File: src/rtl/ahb_arb_pkg.sv
// Shared AHB encodings, arbiter state type and burst-length helpers for ahb_arbiter.
package ahb_arb_pkg;

    localparam int NUM_MST = 16;
    localparam int IDX_W   = 4;

    typedef enum logic [1:0] {
        HTRANS_IDLE   = 2'b00,
        HTRANS_BUSY   = 2'b01,
        HTRANS_NONSEQ = 2'b10,
        HTRANS_SEQ    = 2'b11
    } htrans_e;

    typedef enum logic [2:0] {
        HBURST_SINGLE = 3'd0,
        HBURST_INCR   = 3'd1,
        HBURST_WRAP4  = 3'd2,
        HBURST_INCR4  = 3'd3,
        HBURST_WRAP8  = 3'd4,
        HBURST_INCR8  = 3'd5,
        HBURST_WRAP16 = 3'd6,
        HBURST_INCR16 = 3'd7
    } hburst_e;

    typedef enum logic [1:0] {
        ST_IDLE,
        ST_OWN,
        ST_BURST,
        ST_LOCKED
    } arb_state_e;

    // Undefined-length INCR counts as a single beat: it never blocks rearbitration.
    function automatic logic [IDX_W-1:0] burst_len_m1(input logic [2:0] hburst);
        case (hburst)
            HBURST_WRAP4,  HBURST_INCR4:  return 4'd3;
            HBURST_WRAP8,  HBURST_INCR8:  return 4'd7;
            HBURST_WRAP16, HBURST_INCR16: return 4'd15;
            default:                      return 4'd0;
        endcase
    endfunction

    function automatic logic [IDX_W-1:0] onehot_to_idx(input logic [NUM_MST-1:0] oh);
        logic [IDX_W-1:0] idx;
        idx = '0;
        for (int i = 0; i < NUM_MST; i++) begin
            if (oh[i]) idx = idx | IDX_W'(i);
        end
        return idx;
    endfunction

endpackage

File: src/rtl/ahb_rr_pick.sv
// 16-way rotating priority encoder: first request at or after start_i wins.
module ahb_rr_pick
    import ahb_arb_pkg::*;
(
    input  logic [NUM_MST-1:0] req_i,
    input  logic [IDX_W-1:0]   start_i,
    output logic [NUM_MST-1:0] gnt_o,
    output logic               vld_o
);

    logic [IDX_W-1:0] idx;

    always_comb begin
        gnt_o = '0;
        vld_o = 1'b0;
        idx   = '0;
        for (int i = 0; i < NUM_MST; i++) begin
            idx = start_i + IDX_W'(i);
            if (!vld_o && req_i[idx]) begin
                gnt_o[idx] = 1'b1;
                vld_o      = 1'b1;
            end
        end
    end

endmodule

File: src/rtl/ahb_arbiter.sv
// AHB bus arbiter: burst/lock-aware grant with registered HMASTER/HMASTLOCK.
// AHB_ARB_ROUND_ROBIN_EN selects round-robin; otherwise lowest index wins.
module ahb_arbiter #(
    parameter logic [3:0]  DEF_MST = 4'd0,
    parameter int unsigned NUM_MST = 16
) (
    input  logic               HCLK,
    input  logic               HRST,
    input  logic [NUM_MST-1:0] HBUSREQ_i,
    input  logic [NUM_MST-1:0] HLOCK_i,
    input  logic [1:0]         HTRANS_i,
    input  logic [2:0]         HBURST_i,
    input  logic               HREADY_i,
    output logic [NUM_MST-1:0] HGRANT_o,
    output logic [3:0]         HMASTER_o,
    output logic               HMASTLOCK_o
);
    import ahb_arb_pkg::*;

    localparam logic [NUM_MST-1:0] DEF_GNT = {{(NUM_MST-1){1'b0}}, 1'b1} << DEF_MST;

    logic [NUM_MST-1:0] hgrant_q, hgrant_d;
    logic [3:0]         hmaster_q, hmaster_d;
    logic               hmastlock_q, hmastlock_d;
    logic [3:0]         beats_q, beats_d;
    arb_state_e         state_q, state_d;

    logic               acc, rearb, win_vld;
    logic [3:0]         gnt_idx, start;
    logic [NUM_MST-1:0] win;

    assign gnt_idx = onehot_to_idx(hgrant_q);
    assign acc     = HREADY_i & HTRANS_i[1];

    always_comb begin
        beats_d = beats_q;
        if (acc && HTRANS_i == HTRANS_NONSEQ)
            beats_d = burst_len_m1(HBURST_i);
        else if (acc && HTRANS_i == HTRANS_SEQ && beats_q != 4'd0)
            beats_d = beats_q - 4'd1;
    end

    // Grant may only move between bursts and outside a locked sequence.
    assign rearb = HREADY_i && (beats_d == 4'd0) && !HLOCK_i[gnt_idx];

    ahb_rr_pick u_pick (
        .req_i   (HBUSREQ_i),
        .start_i (start),
        .gnt_o   (win),
        .vld_o   (win_vld)
    );

`ifdef AHB_ARB_ROUND_ROBIN_EN
    logic [3:0] ptr_q, ptr_d;

    assign start = ptr_q + 4'd1;

    always_comb begin
        ptr_d = ptr_q;
        if (rearb && win_vld) ptr_d = onehot_to_idx(win);
    end

    always_ff @(posedge HCLK) begin
        if (HRST) ptr_q <= DEF_MST;
        else      ptr_q <= ptr_d;
    end
`else
    assign start = 4'd0;
`endif

    always_comb begin
        hgrant_d    = hgrant_q;
        hmaster_d   = hmaster_q;
        hmastlock_d = hmastlock_q;
        state_d     = state_q;
        if (rearb) hgrant_d = win_vld ? win : DEF_GNT;
        if (HREADY_i) begin
            hmaster_d   = gnt_idx;
            hmastlock_d = HLOCK_i[gnt_idx];
            if (HLOCK_i[gnt_idx])   state_d = ST_LOCKED;
            else if (beats_d != 0)  state_d = ST_BURST;
            else if (win_vld)       state_d = ST_OWN;
            else                    state_d = ST_IDLE;
        end
    end

    always_ff @(posedge HCLK) begin
        if (HRST) begin
            hgrant_q    <= DEF_GNT;
            hmaster_q   <= DEF_MST;
            hmastlock_q <= 1'b0;
            beats_q     <= 4'd0;
            state_q     <= ST_IDLE;
        end else begin
            hgrant_q    <= hgrant_d;
            hmaster_q   <= hmaster_d;
            hmastlock_q <= hmastlock_d;
            beats_q     <= beats_d;
            state_q     <= state_d;
        end
    end

    assign HGRANT_o    = hgrant_q;
    assign HMASTER_o   = hmaster_q;
    assign HMASTLOCK_o = hmastlock_q;

endmodule
File: config.mk
export PLATFORM = ihp-sg13g2
export DESIGN_NAME = ahb_arbiter
export DESIGN_NICKNAME = d
export VERILOG_FILES = /design/src/rtl/ahb_arb_pkg.sv /design/src/rtl/ahb_rr_pick.sv /design/src/rtl/ahb_arbiter.sv
export SDC_FILE = /design/constraint.sdc
export NUM_CORES = 1
export LEC_CHECK = 0
export ABC_AREA = 1
export BUFFER_PORTS_ARGS = -buffer_cell sg13g2_buf_4
export CAP_MARGIN = 10
export CORE_MARGIN = 20
export CORE_UTILIZATION = 50
export CTS_CLUSTER_DIAMETER = 120
export DETAILED_ROUTE_END_ITERATION = 12
export PLACE_DENSITY_LB_ADDON = 0.2
export SLEW_MARGIN = 10
export SYNTH_ARGS = -nofsm -noshare
export SYNTH_HDL_FRONTEND = slang
export SYNTH_SLANG_ARGS = --single-unit
export TNS_END_PERCENT = 30
File: constraint.sdc
create_clock -name HCLK -period 1.5 [get_ports HCLK]
set_input_delay 0.15 -clock HCLK [delete_from_list [all_inputs] [get_ports HCLK]]
set_output_delay 0.15 -clock HCLK [all_outputs]
set_load 0.02 [all_outputs]
==> Yosys cells after proc, flatten, opt, wreduce, memory -nomap -nowiden <==
Index checks and enable logic that the tools add are counted.
{ "classes": {"addsub": 1, "n_mul": 0, "div_mod_pow": 0, "order_cmp": 1, "n_eq_ne": 8, "shift": 0, "muxes": 53, "n_bitwise": 1, "reduce_logical": 41} }
{ "op_table": {"columns": ["operator", "count"], "rows": [
  ["2-to-1 mux 4 bit", 11],
  ["2-to-1 mux 16 bit", 2],
  ["logical AND 1 bit", 20],
  ["2-to-1 mux 1 bit", 19],
  ["zero test 1 bit", 16],
  ["2-to-1 mux 15 bit", 1],
  ["2-to-1 mux 3 bit", 5],
  ["2-to-1 mux 14 bit", 1],
  ["2-to-1 mux 13 bit", 1],
  ["equality test 3 bit (second input constant)", 4],
  ["2-to-1 mux 12 bit", 1],
  ["case mux 4 bit (3 select lines)", 1],
  ["2-to-1 mux 11 bit", 1],
  ["2-to-1 mux 10 bit", 1],
  ["2-to-1 mux 9 bit", 1],
  ["2-to-1 mux 8 bit", 1],
  ["2-to-1 mux 7 bit", 1],
  ["equality test 3 x 2 -> 1 bit (second input constant)", 2],
  ["2-to-1 mux 2 bit", 3],
  ["2-to-1 mux 6 bit", 1],
  ["OR reduction 2 bit", 3],
  ["less-than comparator 4 x 5 -> 1 bit (second input constant)", 1],
  ["2-to-1 mux 5 bit", 1],
  ["binary-select mux 1 bit (select 4 bit)", 1],
  ["other kinds (5)", 6]
]} }
{ "word_totals": {"ff_bits": 25, "latchBits": 0, "mem_bits_rw": 0, "romBits": 0, "inputBits": 40, "out_inout_bits": 21, "word_cells": 109, "mem_count": 0} }

==> Longest topological paths before layout <==
Gate-level depths: netlist of the first run.
{ "depth": {"word_depth": 47, "depth_mapped": 14, "mapped_depth_nobuf": 14} }

==> Modules after synthesis <==
From an unflattened synthesis of the first run, not the netlist that was laid out.
{ "unflattened": {"cells_unflattened": 1034, "area_unflattened_um2": 9676.2} }
{ "modules_own_cells": {"columns": ["mod", "instances", "cells_each", "area_per_inst_um2", "seq_area_each_um2"], "rows": [
  ["ahb_rr_pick", 1, 809, 6678.8, 0.0],
  ["ahb_arbiter", 1, 225, 2997.4, 1224.7]
]} }

==> Worst setup path after synthesis of the first run <==
No wires, ideal clock.
{ "synth_timing": {"path_kind": "register to register", "start": "reg hgrant_q[13] (netlist: HGRANT_o[13])", "end": "reg hgrant_q[13] (netlist: HGRANT_o[13])", "setup_time_ns": 0.127, "arrival_time_ns": 1.261, "required_ns": 1.373, "setup_slack_ns": 0.112, "stages_incl_launch_ff": 15, "n_path_buf": 3, "synth_period_minus_slack_ns": 1.388, "cell_sequence": "dfrbpq_1 > nor2_2 > nand2_1 > nor2_2 > inv_2 > buf_8 > a21oi_1 > o21ai_1 > nand3_1 > nand3_1 > nand3_1 > buf_4 > buf_8 > nand2_2 > a21oi_2"} }
{ "synth_via": {"elab_chain_cells": 7} }
{ "synth_rtl": {"columns": ["element", "line", "rtl"], "rows": [
  ["start, declared", "ahb_arbiter.sv:22", "logic [NUM_MST-1:0] hgrant_q, hgrant_d;"],
  ["start signal, assigned", "ahb_arbiter.sv:95", "hgrant_q <= hgrant_d;"],
  ["2-to-1 mux 4 bit (3 in series)", "ahb_arb_pkg.sv:46", "if (oh[i]) idx = idx | IDX_W'(i);"],
  ["binary-select mux 1 bit (select 4 bit)", null, null],
  ["2-to-1 mux 1 bit", null, null],
  ["zero test 1 bit", "ahb_arbiter.sv:44", "assign rearb = HREADY_i && (beats_d == 4'd0) && !HLOCK_i[gnt_idx];"],
  ["logical AND 1 bit", "ahb_arbiter.sv:44", null]
]} }
Every way passes these cells. The select of a mux whose other input is x is not followed.
A chain may end at the register's enable or synchronous reset.

==> Worst setup path in the final report of the first run <==
{ "layout_timing": {"start": "reg hgrant_q[7] (netlist: HGRANT_o[7])", "end": "reg hgrant_q[12] (netlist: HGRANT_o[12])"} }
{ "layout_via": {"elab_chain_cells": 13} }
{ "layout_rtl": {"columns": ["element", "line"], "rows": [
  ["2-to-1 mux 3 bit", "ahb_arb_pkg.sv:46"],
  ["2-to-1 mux 4 bit (8 in series)", "ahb_arb_pkg.sv:46"],
  ["binary-select mux 1 bit (select 4 bit)", null],
  ["2-to-1 mux 1 bit", null],
  ["zero test 1 bit", "ahb_arbiter.sv:44"],
  ["logical AND 1 bit", "ahb_arbiter.sv:44"]
]} }
Every way passes these cells. The select of a mux whose other input is x is not followed.

==> flow_summary.json, run 1 <==
{
  "nNetsFinal": 379,
  "vias_per_cell": 4.97,
  "grt_pass1_vias": 1628,
  "vias": 1691,
  "crit_path_max_fanout": 8,
  "drv_fanout": 0,
  "grt_setup_unrepaired": "true",
  "max_cap_viol_count": 0,
  "fill_cells": 234,
  "worst_ep_arrival_time_ps": 1560,
  "cts_buffer_depth": 2,
  "synth_area_um2": 2990,
  "synth_commonest_cells": "inv_1 (26), dfrbpq_1 (25), nor2_1 (25), nand2_1 (24), nand3_1 (19)",
  "wl_per_cell_um": 20.2,
  "required_ps": 1570,
  "numCtsBuffers": 5,
  "max_slew_margin": 0.936,
  "ys_types": 27,
  "p_total_mw": 3.11,
  "critPathTopFamily": "simple AND/OR/NAND/NOR gates",
  "ys_seq_area_frac": 0.409,
  "cts-root-buf": "buf_4",
  "num_rows": 19,
  "drtAntennaViolNets": 0,
  "synth_cells": 220,
  "crit_type": "register to register",
  "crit_path_max_incr_delay_ps": 200,
  "gp_congestion": 0.516,
  "min_path_type": "input port to register",
  "start_kind": "register",
  "min_from": "HRST",
  "h-tree-depth": 2,
  "clk_pin_slew_ps": 50,
  "endpoint_kind": "register",
  "holdWs_ps": 113,
  "grt_pass1_wl_um": 10200,
  "synth_area_leaders": "dfrbpq_1 (41%), nor2_1 (6.1%), nand2_1 (5.8%)",
  "synth_most_common_cell": "inv_1",
  "fmax_mhz": 672,
  "n_antenna_cell": 0,
  "wirelength_um": 6870,
  "core_um2": 5520,
  "drive_above_1_share": 0.362,
  "grt_use_total": 0.0660,
  "placed_cells": 317,
  "grt-ovfl-total": 0,
  "drt_iter0_drc": 39,
  "hold_viol": 0,
  "die_area_um2": 13800,
  "portBuffers": 59,
  "synth_top_flop_cell": "dfrbpq_1",
  "clock_skew_ps": 4.60,
  "crit_slowest_cell": "dfrbpq_2",
  "post_dp_cell_area_um2": 4100,
  "critical_path_buf_inv_count": 5,
  "setup-tns-final_ps": 0,
  "avgSynthCellArea_um2": 13.6,
  "area_growth_pct": 48.1,
  "post-route-period-util": 0.993,
  "grt_max_degree": 9,
  "die_w_um": 117,
  "multi_input_area_um2": 1530,
  "finalSetupViolCount": 0,
  "clock-sinks": 25,
  "post-synth-top-area-fraction": 0.409,
  "postCtsHoldBufs": 0,
  "regArea_um2": 1240,
  "worstPathCellList": "nor2_2 > nand2_2 > nor2_2 > inv_4 > buf_8 > o21ai_1 > nand2_1 > nand2_1 > nand3_1 > nand3_1 > buf_4 > buf_16 > buf_1 > nor2b_2 > nor3_2",
  "fin_crit_ps": 1490,
  "die_height_um": 117,
  "dp_hpwl_um": 5450,
  "ys_seq_elements": 25,
  "synth_largest_area_cell": "dfrbpq_1",
  "fin_cells": 340,
  "initial_core_util": 0.543,
  "ios": 61,
  "maxSlewViolCount": 0,
  "status": "finished, final reports clean",
  "cts_tree": "done",
  "synth-warning-count": 1,
  "ir_worst_vdd_uv": 7200,
  "n_tap_cell": 0,
  "crit_start": "HGRANT_o[7]$_SDFFE_PP0P_",
  "powerDensity_nw_per_um2": 703,
  "worst_pin_slew_ps": 160,
  "antenna_found_initial": 0,
  "firstDrtPassIters": 4,
  "p_leak_nw": 102,
  "drcViolationCount": 0,
  "reg2reg_from": "HGRANT_o[7]$_SDFFE_PP0P_",
  "fin_area_um2": 4430,
  "clk_latency_ps": 190
}
[placed cells by master, fill, tap and decap left out, types with 9 or more instances in the layout]
| master | count |
|---|---|
| nand2_1 | 22 |
| buf_1 | 27 |
| nand2b_1 | 9 |
| nand3_1 | 19 |
| a21oi_1 | 12 |
| dfrbpq_1 | 19 |
| nand2_2 | 10 |
| nor2_2 | 10 |
| o21ai_1 | 11 |
| buf_4 | 66 |
| nor2_1 | 22 |
| tiehi | 25 |
| inv_1 | 29 |
| nor2b_1 | 10 |
[through the flow]
stage                     setup WS [ps]  utilization
after floorplan                     112            -
after global placement             11.6        0.743
after detailed placement          -56.0        0.743
after CTS                         -5.46        0.762
after global routing               -113        0.804
final                              11.0        0.804
[worst paths after layout]
path / endpoint / slack (ps) / depth (start not counted)
max: HGRANT_o[12]$_SDFFE_PP0P_ / 10 / 15
min: HGRANT_o[13]$_SDFFE_PP0P_ / 110 / 2
min reg2reg: HMASTER_o[2]$_SDFFE_PP0P_ / 340 / 2
max reg2reg: HGRANT_o[12]$_SDFFE_PP0P_ / 10 / 15
[routing by layer]
layer	part of all wire	wire [um]	global-route usage
Metal2	0.59	4060	0.178
Metal3	0.38	2610	0.0966
Metal4	0.029	202	0
Metal5	0	0	0
[timing repair]
item / CTS / global route
pin swaps: 1 / 16
endpoints found under the setup margin: 11 / 16
gates resized for setup: 1 / 25
setup buffers: 1 / 14
[state kept, by name, indices dropped and copies added, names as in the netlist]
register     flops
HMASTER_o        4
beats_q          4
HGRANT_o        16
HMASTLOCK_o      1
[report_power, final]
part | switching [mW] | internal [mW]
Sequential | 0.0603 | 1.08
Combinational | 0.860 | 0.828
Clock | 0.156 | 0.130
[layout make-up]
class	count	area share
multi-input cells	158	0.346
flip-flops and latches	25	0.279
repair buffers	96	0.278
tie cells	25	0.0409
inverters	28	0.0360
clock buffers	5	0.0164
clock inverters	3	0.00368
[worst register-to-register path: cells and delay by family (launching register included)]
family                 cells  stage delay, ps
DFF                        1             200
AOI/OAI and AO/OA          1             110
buffers and inverters      5             410
and+or+nand+nor            9             630
[cell families (layout without fill, tap and decap cells)]
| kind of cell | Yosys count | after routing | synth area share |
|---|---|---|---|
| simple gates | 127 | 127 | 0.394 |
| buf+inv | 36 | 132 | 0.0909 |
| compound gates | 31 | 31 | 0.104 |
| flops | 25 | 25 | 0.409 |
| other cells | 1 | 25 | 0.00242 |
(Power assumes the default switching activity.)
==> inputs of run 2 (changes only) <==
--- a/config.mk
+++ b/config.mk
@@ -9,7 +9,7 @@
 export BUFFER_PORTS_ARGS = -buffer_cell sg13g2_buf_4
 export CAP_MARGIN = 10
 export CORE_MARGIN = 20
-export CORE_UTILIZATION = 50
+export CORE_UTILIZATION = 47
 export CTS_CLUSTER_DIAMETER = 120
 export DETAILED_ROUTE_END_ITERATION = 12
 export PLACE_DENSITY_LB_ADDON = 0.2
==> constraint.sdc (replaced) <==
create_clock -name HCLK -period 1.2 [get_ports HCLK]
set_input_delay 0.12 -clock HCLK [delete_from_list [all_inputs] [get_ports HCLK]]
set_output_delay 0.12 -clock HCLK [all_outputs]
set_load 0.02 [all_outputs]
==> run 2 against run 1 <==
  * The flow now finishes with violations (setup timing)
  * Worst setup slack lost 250 ps
  * Clock power grew 20%
  * Worst hold slack lost 32 ps
  * Critical path depth shrank 1
  * Sequential power grew 24%
  * Via count grew 11%
  * Clock skew is essentially flat
  * Critical endpoint is now HGRANT_o[2]$_SDFFE_PP0P_
  * Largest power group unchanged
==> flow_summary.json, run 2 (same netlist as run 1, synthesis figures left out) <==
{
  "crit_path_max_fanout": 5,
  "fin_crit_ps": 1440,
  "grt_pass1_wl_um": 11900,
  "fmax_mhz": 693,
  "vias": 1881,
  "fill_cells": 262,
  "post-route-period-util": 1.20,
  "die_area_um2": 14400,
  "initial_core_util": 0.500,
  "required_ps": 1260,
  "nNetsFinal": 415,
  "portBuffers": 59,
  "clk_latency_ps": 190,
  "violations": "setup timing",
  "wl_per_cell_um": 20.6,
  "hold_viol": 0,
  "num_rows": 20,
  "p_leak_nw": 114,
  "layout_common_cells": "buf_4 (65), buf_1 (57), inv_1 (29)",
  "drtAntennaViolNets": 0,
  "status": "complete, but fails checks",
  "fin_cells": 376,
  "combPwrFrac": 0.584,
  "worst_ep_arrival_time_ps": 1500,
  "powerDensity_nw_per_um2": 883,
  "numCtsBuffers": 5,
  "p_sw_mw": 1.46,
  "p_int_mw": 2.76,
  "grt_setup_unrepaired": "true",
  "drive_above_1_share": 0.372,
  "grt_pass1_vias": 1930,
  "ios": 61,
  "n_antenna_cell": 0,
  "max_slew_margin": 0.907,
  "max_cap_viol_count": 0,
  "ir_worst_vdd_uv": 5280,
  "vias_per_cell": 5.00,
  "drcViolationCount": 0,
  "clock-sinks": 25,
  "crit_path_max_incr_delay_ps": 200,
  "sw_frac_of_total": 0.347,
  "cts-root-buf": "buf_4",
  "largest_reg_flops": 16,
  "n_tap_cell": 0,
  "endpoint_kind": "register",
  "die_height_um": 120,
  "pwr-share-seq": 0.335,
  "clk_pin_slew_ps": 50,
  "min_path_type": "input port to register",
  "fin_ws_ps": -242,
  "cts_tree": "done",
  "clock_skew_ps": 4.13,
  "start_kind": "register",
  "fin_area_um2": 4780,
  "drt_iter0_drc": 68,
  "core_um2": 5990,
  "worstPathCellList": "nor2_2 > nand2_2 > nor2_2 > buf_2 > buf_8 > nand2b_1 > nand3_1 > nand3_1 > nand3b_1 > nand2_2 > nor2b_2 > buf_2 > nor2_2 > nor3_2",
  "finalSetupViolCount": 17,
  "pwr-share-clk": 0.081,
  "area_growth_pct": 59.8,
  "cpMostUsedCell": "nor2_2",
  "cts_buffer_depth": 2,
  "wirelength_um": 7740,
  "gp_congestion": 0.525,
  "post_dp_cell_area_um2": 4470,
  "dp_hpwl_um": 6290,
  "placed_cells": 361,
  "die_w_um": 120,
  "crit_slowest_cell": "dfrbpq_2",
  "grt_use_total": 0.0745,
  "maxSlewViolCount": 0,
  "grt_max_degree": 9,
  "grt-ovfl-total": 0,
  "crit_type": "register to register",
  "h-tree-depth": 2,
  "layout_commonest_cell": "buf_4",
  "worst_pin_slew_ps": 233,
  "antenna_found_initial": 0,
  "drv_fanout": 0,
  "firstDrtPassIters": 5
}
==> run 2: path summary, 6_finish.rpt <==
| path | cells past startpoint | startpoint | slack [ps] | endpoint |
|---|---|---|---|---|
| worst max register to register | 14 | HGRANT_o[6]$_SDFFE_PP0P_ | -240 | HGRANT_o[2]$_SDFFE_PP0P_ |
| worst max-delay path | 14 | HGRANT_o[6]$_SDFFE_PP0P_ | -240 | HGRANT_o[2]$_SDFFE_PP0P_ |
| worst min-delay path | 2 | HRST | 80 | beats_q[1]$_SDFF_PP0_ |
| worst min register to register | 2 | HMASTER_o[0]$_SDFFE_PP0P_ | 330 | HMASTER_o[0]$_SDFFE_PP0P_ |
==> run 2: power by group through the flow <==
stage | logic (mW) | clock network (mW) | registers [mW]
4_1_cts | 2.21 | 0.358 | 1.41
6_report | 2.46 | 0.343 | 1.41
3_3_place_gp | 1.89 | 0 | 1.42
2_1_floorplan | 1.16 | 0 | 1.51
3_5_place_dp | 1.94 | 0 | 1.43
5_1_grt | 2.66 | 0.389 | 1.42
==> run 2: layout make-up <==
type | instances | area (um2) | area share
Inverter | 28 | 156 | 0.0326
Sequential cell | 25 | 1240 | 0.259
Tie cell | 25 | 181 | 0.0379
Clock inverter | 3 | 16.3 | 0.00341
Multi-Input combinational cell | 158 | 1580 | 0.330
Timing Repair Buffer | 132 | 1540 | 0.321
Clock buffer | 5 | 72.6 | 0.0152
==> run 2: metrics by stage <==
step            util  setup TNS, ps  hold WS [ps]  setup WS (ps)  total power, mW
2_1_floorplan      -          -2090           244           -147             2.67
3_3_place_gp   0.747          -2350           276           -175             3.32
3_5_place_dp   0.747          -2850           280           -214             3.37
4_1_cts        0.782          -2350          73.5           -156             3.99
5_1_grt        0.799          -5230          68.3           -345             4.47
6_report       0.799          -3640          80.6           -242             4.22
==> run 2: repair_timing <==
item	4_1_cts	5_1_grt
pin swaps	12	5
gates resized for setup	16	9
hold buffers	0	0
setup buffers	2	5
endpoints found under the setup margin	16	17
==> run 2: worst max-delay path: cells and delay by family, from the launching register on <==
| family | cells | cell delay (ps) |
|---|---|---|
| simple gates | 11 | 800 |
| buf+inv | 3 | 290 |
| flops | 1 | 200 |
==> run 2: layer usage <==
| layer | share of wire | wire (um) | GRT usage |
|---|---|---|---|
| Metal5 | 0 | 0 | 0 |
| Metal4 | 0.033 | 257 | 0.00169 |
| Metal3 | 0.40 | 3100 | 0.109 |
| Metal2 | 0.57 | 4390 | 0.199 |
==> inputs of run 3 (changes only) <==
--- a/config.mk
+++ b/config.mk
@@ -8,6 +8,7 @@
 export ABC_AREA = 1
 export BUFFER_PORTS_ARGS = -buffer_cell sg13g2_buf_4
 export CAP_MARGIN = 10
+export CORE_ASPECT_RATIO = 1.25
 export CORE_MARGIN = 20
 export CORE_UTILIZATION = 47
 export CTS_CLUSTER_DIAMETER = 120
==> run 3 against run 2 <==
  * The flow still finishes with violations (setup timing)
  * Flip-flop and latch count unchanged
  * Non-clock buffer count increased by 1
  * Utilization increased by 1.1 points
  * First-iteration DRC count increased by 32%
  * Sequential power about the same
  * Final cell count increased by 0.27%
  * Clock power increased by 2%
==> flow_summary.json, run 3 (same netlist as run 1, synthesis figures left out) <==
{
  "fmax_mhz": 646,
  "worst_ep_arrival_time_ps": 1620,
  "crit_start": "HGRANT_o[15]$_SDFFE_PP0P_",
  "dp_hpwl_um": 6030,
  "violations": "setup timing",
  "vias": 1966,
  "die_area_um2": 14400,
  "hold_viol": 0,
  "grt_pass1_vias": 1887,
  "grt_pass1_wl_um": 11500,
  "fin_ws_ps": -348,
  "crit_path_end": "HGRANT_o[12]$_SDFFE_PP0P_",
  "cts-root-buf": "buf_4",
  "vias_per_cell": 5.21,
  "portBuffers": 59,
  "ff2ff_path_depth": 15,
  "endpoint_kind": "register",
  "h-tree-depth": 2,
  "clk_pin_slew_ps": 50,
  "fin_util": 0.810,
  "antenna_found_initial": 0,
  "max_slew_margin": 0.924,
  "cts_tree": "done",
  "wirelength_um": 8110,
  "drtAntennaViolNets": 0,
  "crit_path_max_incr_delay_ps": 200,
  "die_height_um": 129,
  "n_tap_cell": 0,
  "initial_core_util": 0.507,
  "layout_commonest_cell": "buf_4",
  "clock-sinks": 25,
  "fin_crit_ps": 1550,
  "drcViolationCount": 0,
  "maxSlewViolCount": 0,
  "drive_above_1_share": 0.363,
  "postCtsHoldBufs": 0,
  "reg2reg_from": "HGRANT_o[15]$_SDFFE_PP0P_",
  "nNetsFinal": 416,
  "firstDrtPassIters": 4,
  "wl_per_cell_um": 21.5,
  "clock_skew_ps": 0.881,
  "finalSetupViolCount": 17,
  "crit_slowest_cell": "dfrbpq_2",
  "crit_path_max_fanout": 8,
  "ios": 61,
  "min_path_type": "input port to register",
  "worstPathCellList": "nor2_2 > nand2_2 > nor2_2 > inv_2 > buf_4 > nand2b_1 > nand3_1 > nand3_1 > nand3b_1 > nand3_1 > buf_4 > buf_16 > buf_1 > nor2b_2 > nor3_2",
  "reg2reg_slack_ps": -350,
  "worst_pin_slew_ps": 190,
  "largest_reg_flops": 16,
  "gp_congestion": 0.519,
  "critical_path_buf_inv_count": 5,
  "p_leak_nw": 106,
  "grt-ovfl-total": 0,
  "drv_fanout": 0,
  "num_rows": 22,
  "required_ps": 1270,
  "critPathTopFamily": "simple AND/OR/NAND/NOR gates",
  "layout_common_cells": "buf_4 (67), buf_1 (60), inv_1 (29)",
  "fill_cells": 273,
  "min_from": "HRST",
  "timing.rr.end": "HGRANT_o[12]$_SDFFE_PP0P_",
  "cpMostUsedCell": "nand3_1",
  "crit_type": "register to register",
  "cp_num_cells": 15,
  "drt_iter0_drc": 90,
  "numCtsBuffers": 5,
  "grt_use_total": 0.0731,
  "status": "complete, but fails checks",
  "area_growth_pct": 59.9,
  "core_um2": 5910,
  "powerDensity_nw_per_um2": 887,
  "holdWs_ps": 77.0,
  "max_cap_viol_count": 0,
  "die_w_um": 111,
  "grt_max_degree": 9,
  "grt_setup_unrepaired": "true",
  "start_kind": "register",
  "clk_latency_ps": 190,
  "post-route-period-util": 1.29,
  "ir_worst_vdd_uv": 11000,
  "n_antenna_cell": 0,
  "cts_buffer_depth": 2
}
## run 3: area by class of cell
| type | count | area [um2] | area share |
|---|---|---|---|
| inverters | 28 | 156 | 0.0326 |
| clock buffers | 5 | 72.6 | 0.0152 |
| flip-flops and latches | 25 | 1240 | 0.259 |
| multi-input cells | 158 | 1560 | 0.326 |
| tie cells | 25 | 181 | 0.0379 |
| repair buffers | 133 | 1560 | 0.326 |
| clock inverters | 3 | 16.3 | 0.00341 |
## run 3: power breakdown
group	internal [mW]	switching [mW]	total, mW
Combinational	1.26	1.22	2.48
Sequential	1.35	0.0643	1.41
Clock	0.162	0.188	0.349
Total	2.77	1.48	4.25
## run 3: what timing repair did
item / 4_1_cts / 5_1_grt
setup buffers: 5 / 6
resized for setup: 8 / 18
endpoints found under the setup margin: 17 / 17
pin swaps: 8 / 13
## run 3: how the worst min path moves through the flow
stage	depth (start not counted)	to	slack (ps)
after global placement	2	HGRANT_o[8]$_SDFFE_PP0P_	290
after CTS	2	HGRANT_o[8]$_SDFFE_PP0P_	70
after global routing	2	HGRANT_o[8]$_SDFFE_PP0P_	70
after floorplan	2	HGRANT_o[15]$_SDFFE_PP0P_	240
after detailed placement	2	HGRANT_o[8]$_SDFFE_PP0P_	290
final	2	HGRANT_o[8]$_SDFFE_PP0P_	80
## run 3: metal layers
metal	wire length [um]	vias up	global-route usage
Metal3	3010	75	0.0980
Metal1	-	1014	-
Metal4	540	0	0.00487
Metal5	0	-	0
Metal2	4560	877	0.207
## run 3: metrics by stage
step                instance area, um2  total power, mW  setup TNS, ps  worst slack, ps  instances
finish                            4790             4.25          -5300             -348        377
global route                      4790             4.46          -6830             -446        377
CTS                               4610             3.80          -3850             -245        371
detailed placement                4460             3.37          -3890             -278        358
global placement                  4460             3.32          -3490             -245        358
floorplan                         3210             2.67          -2090             -147        244
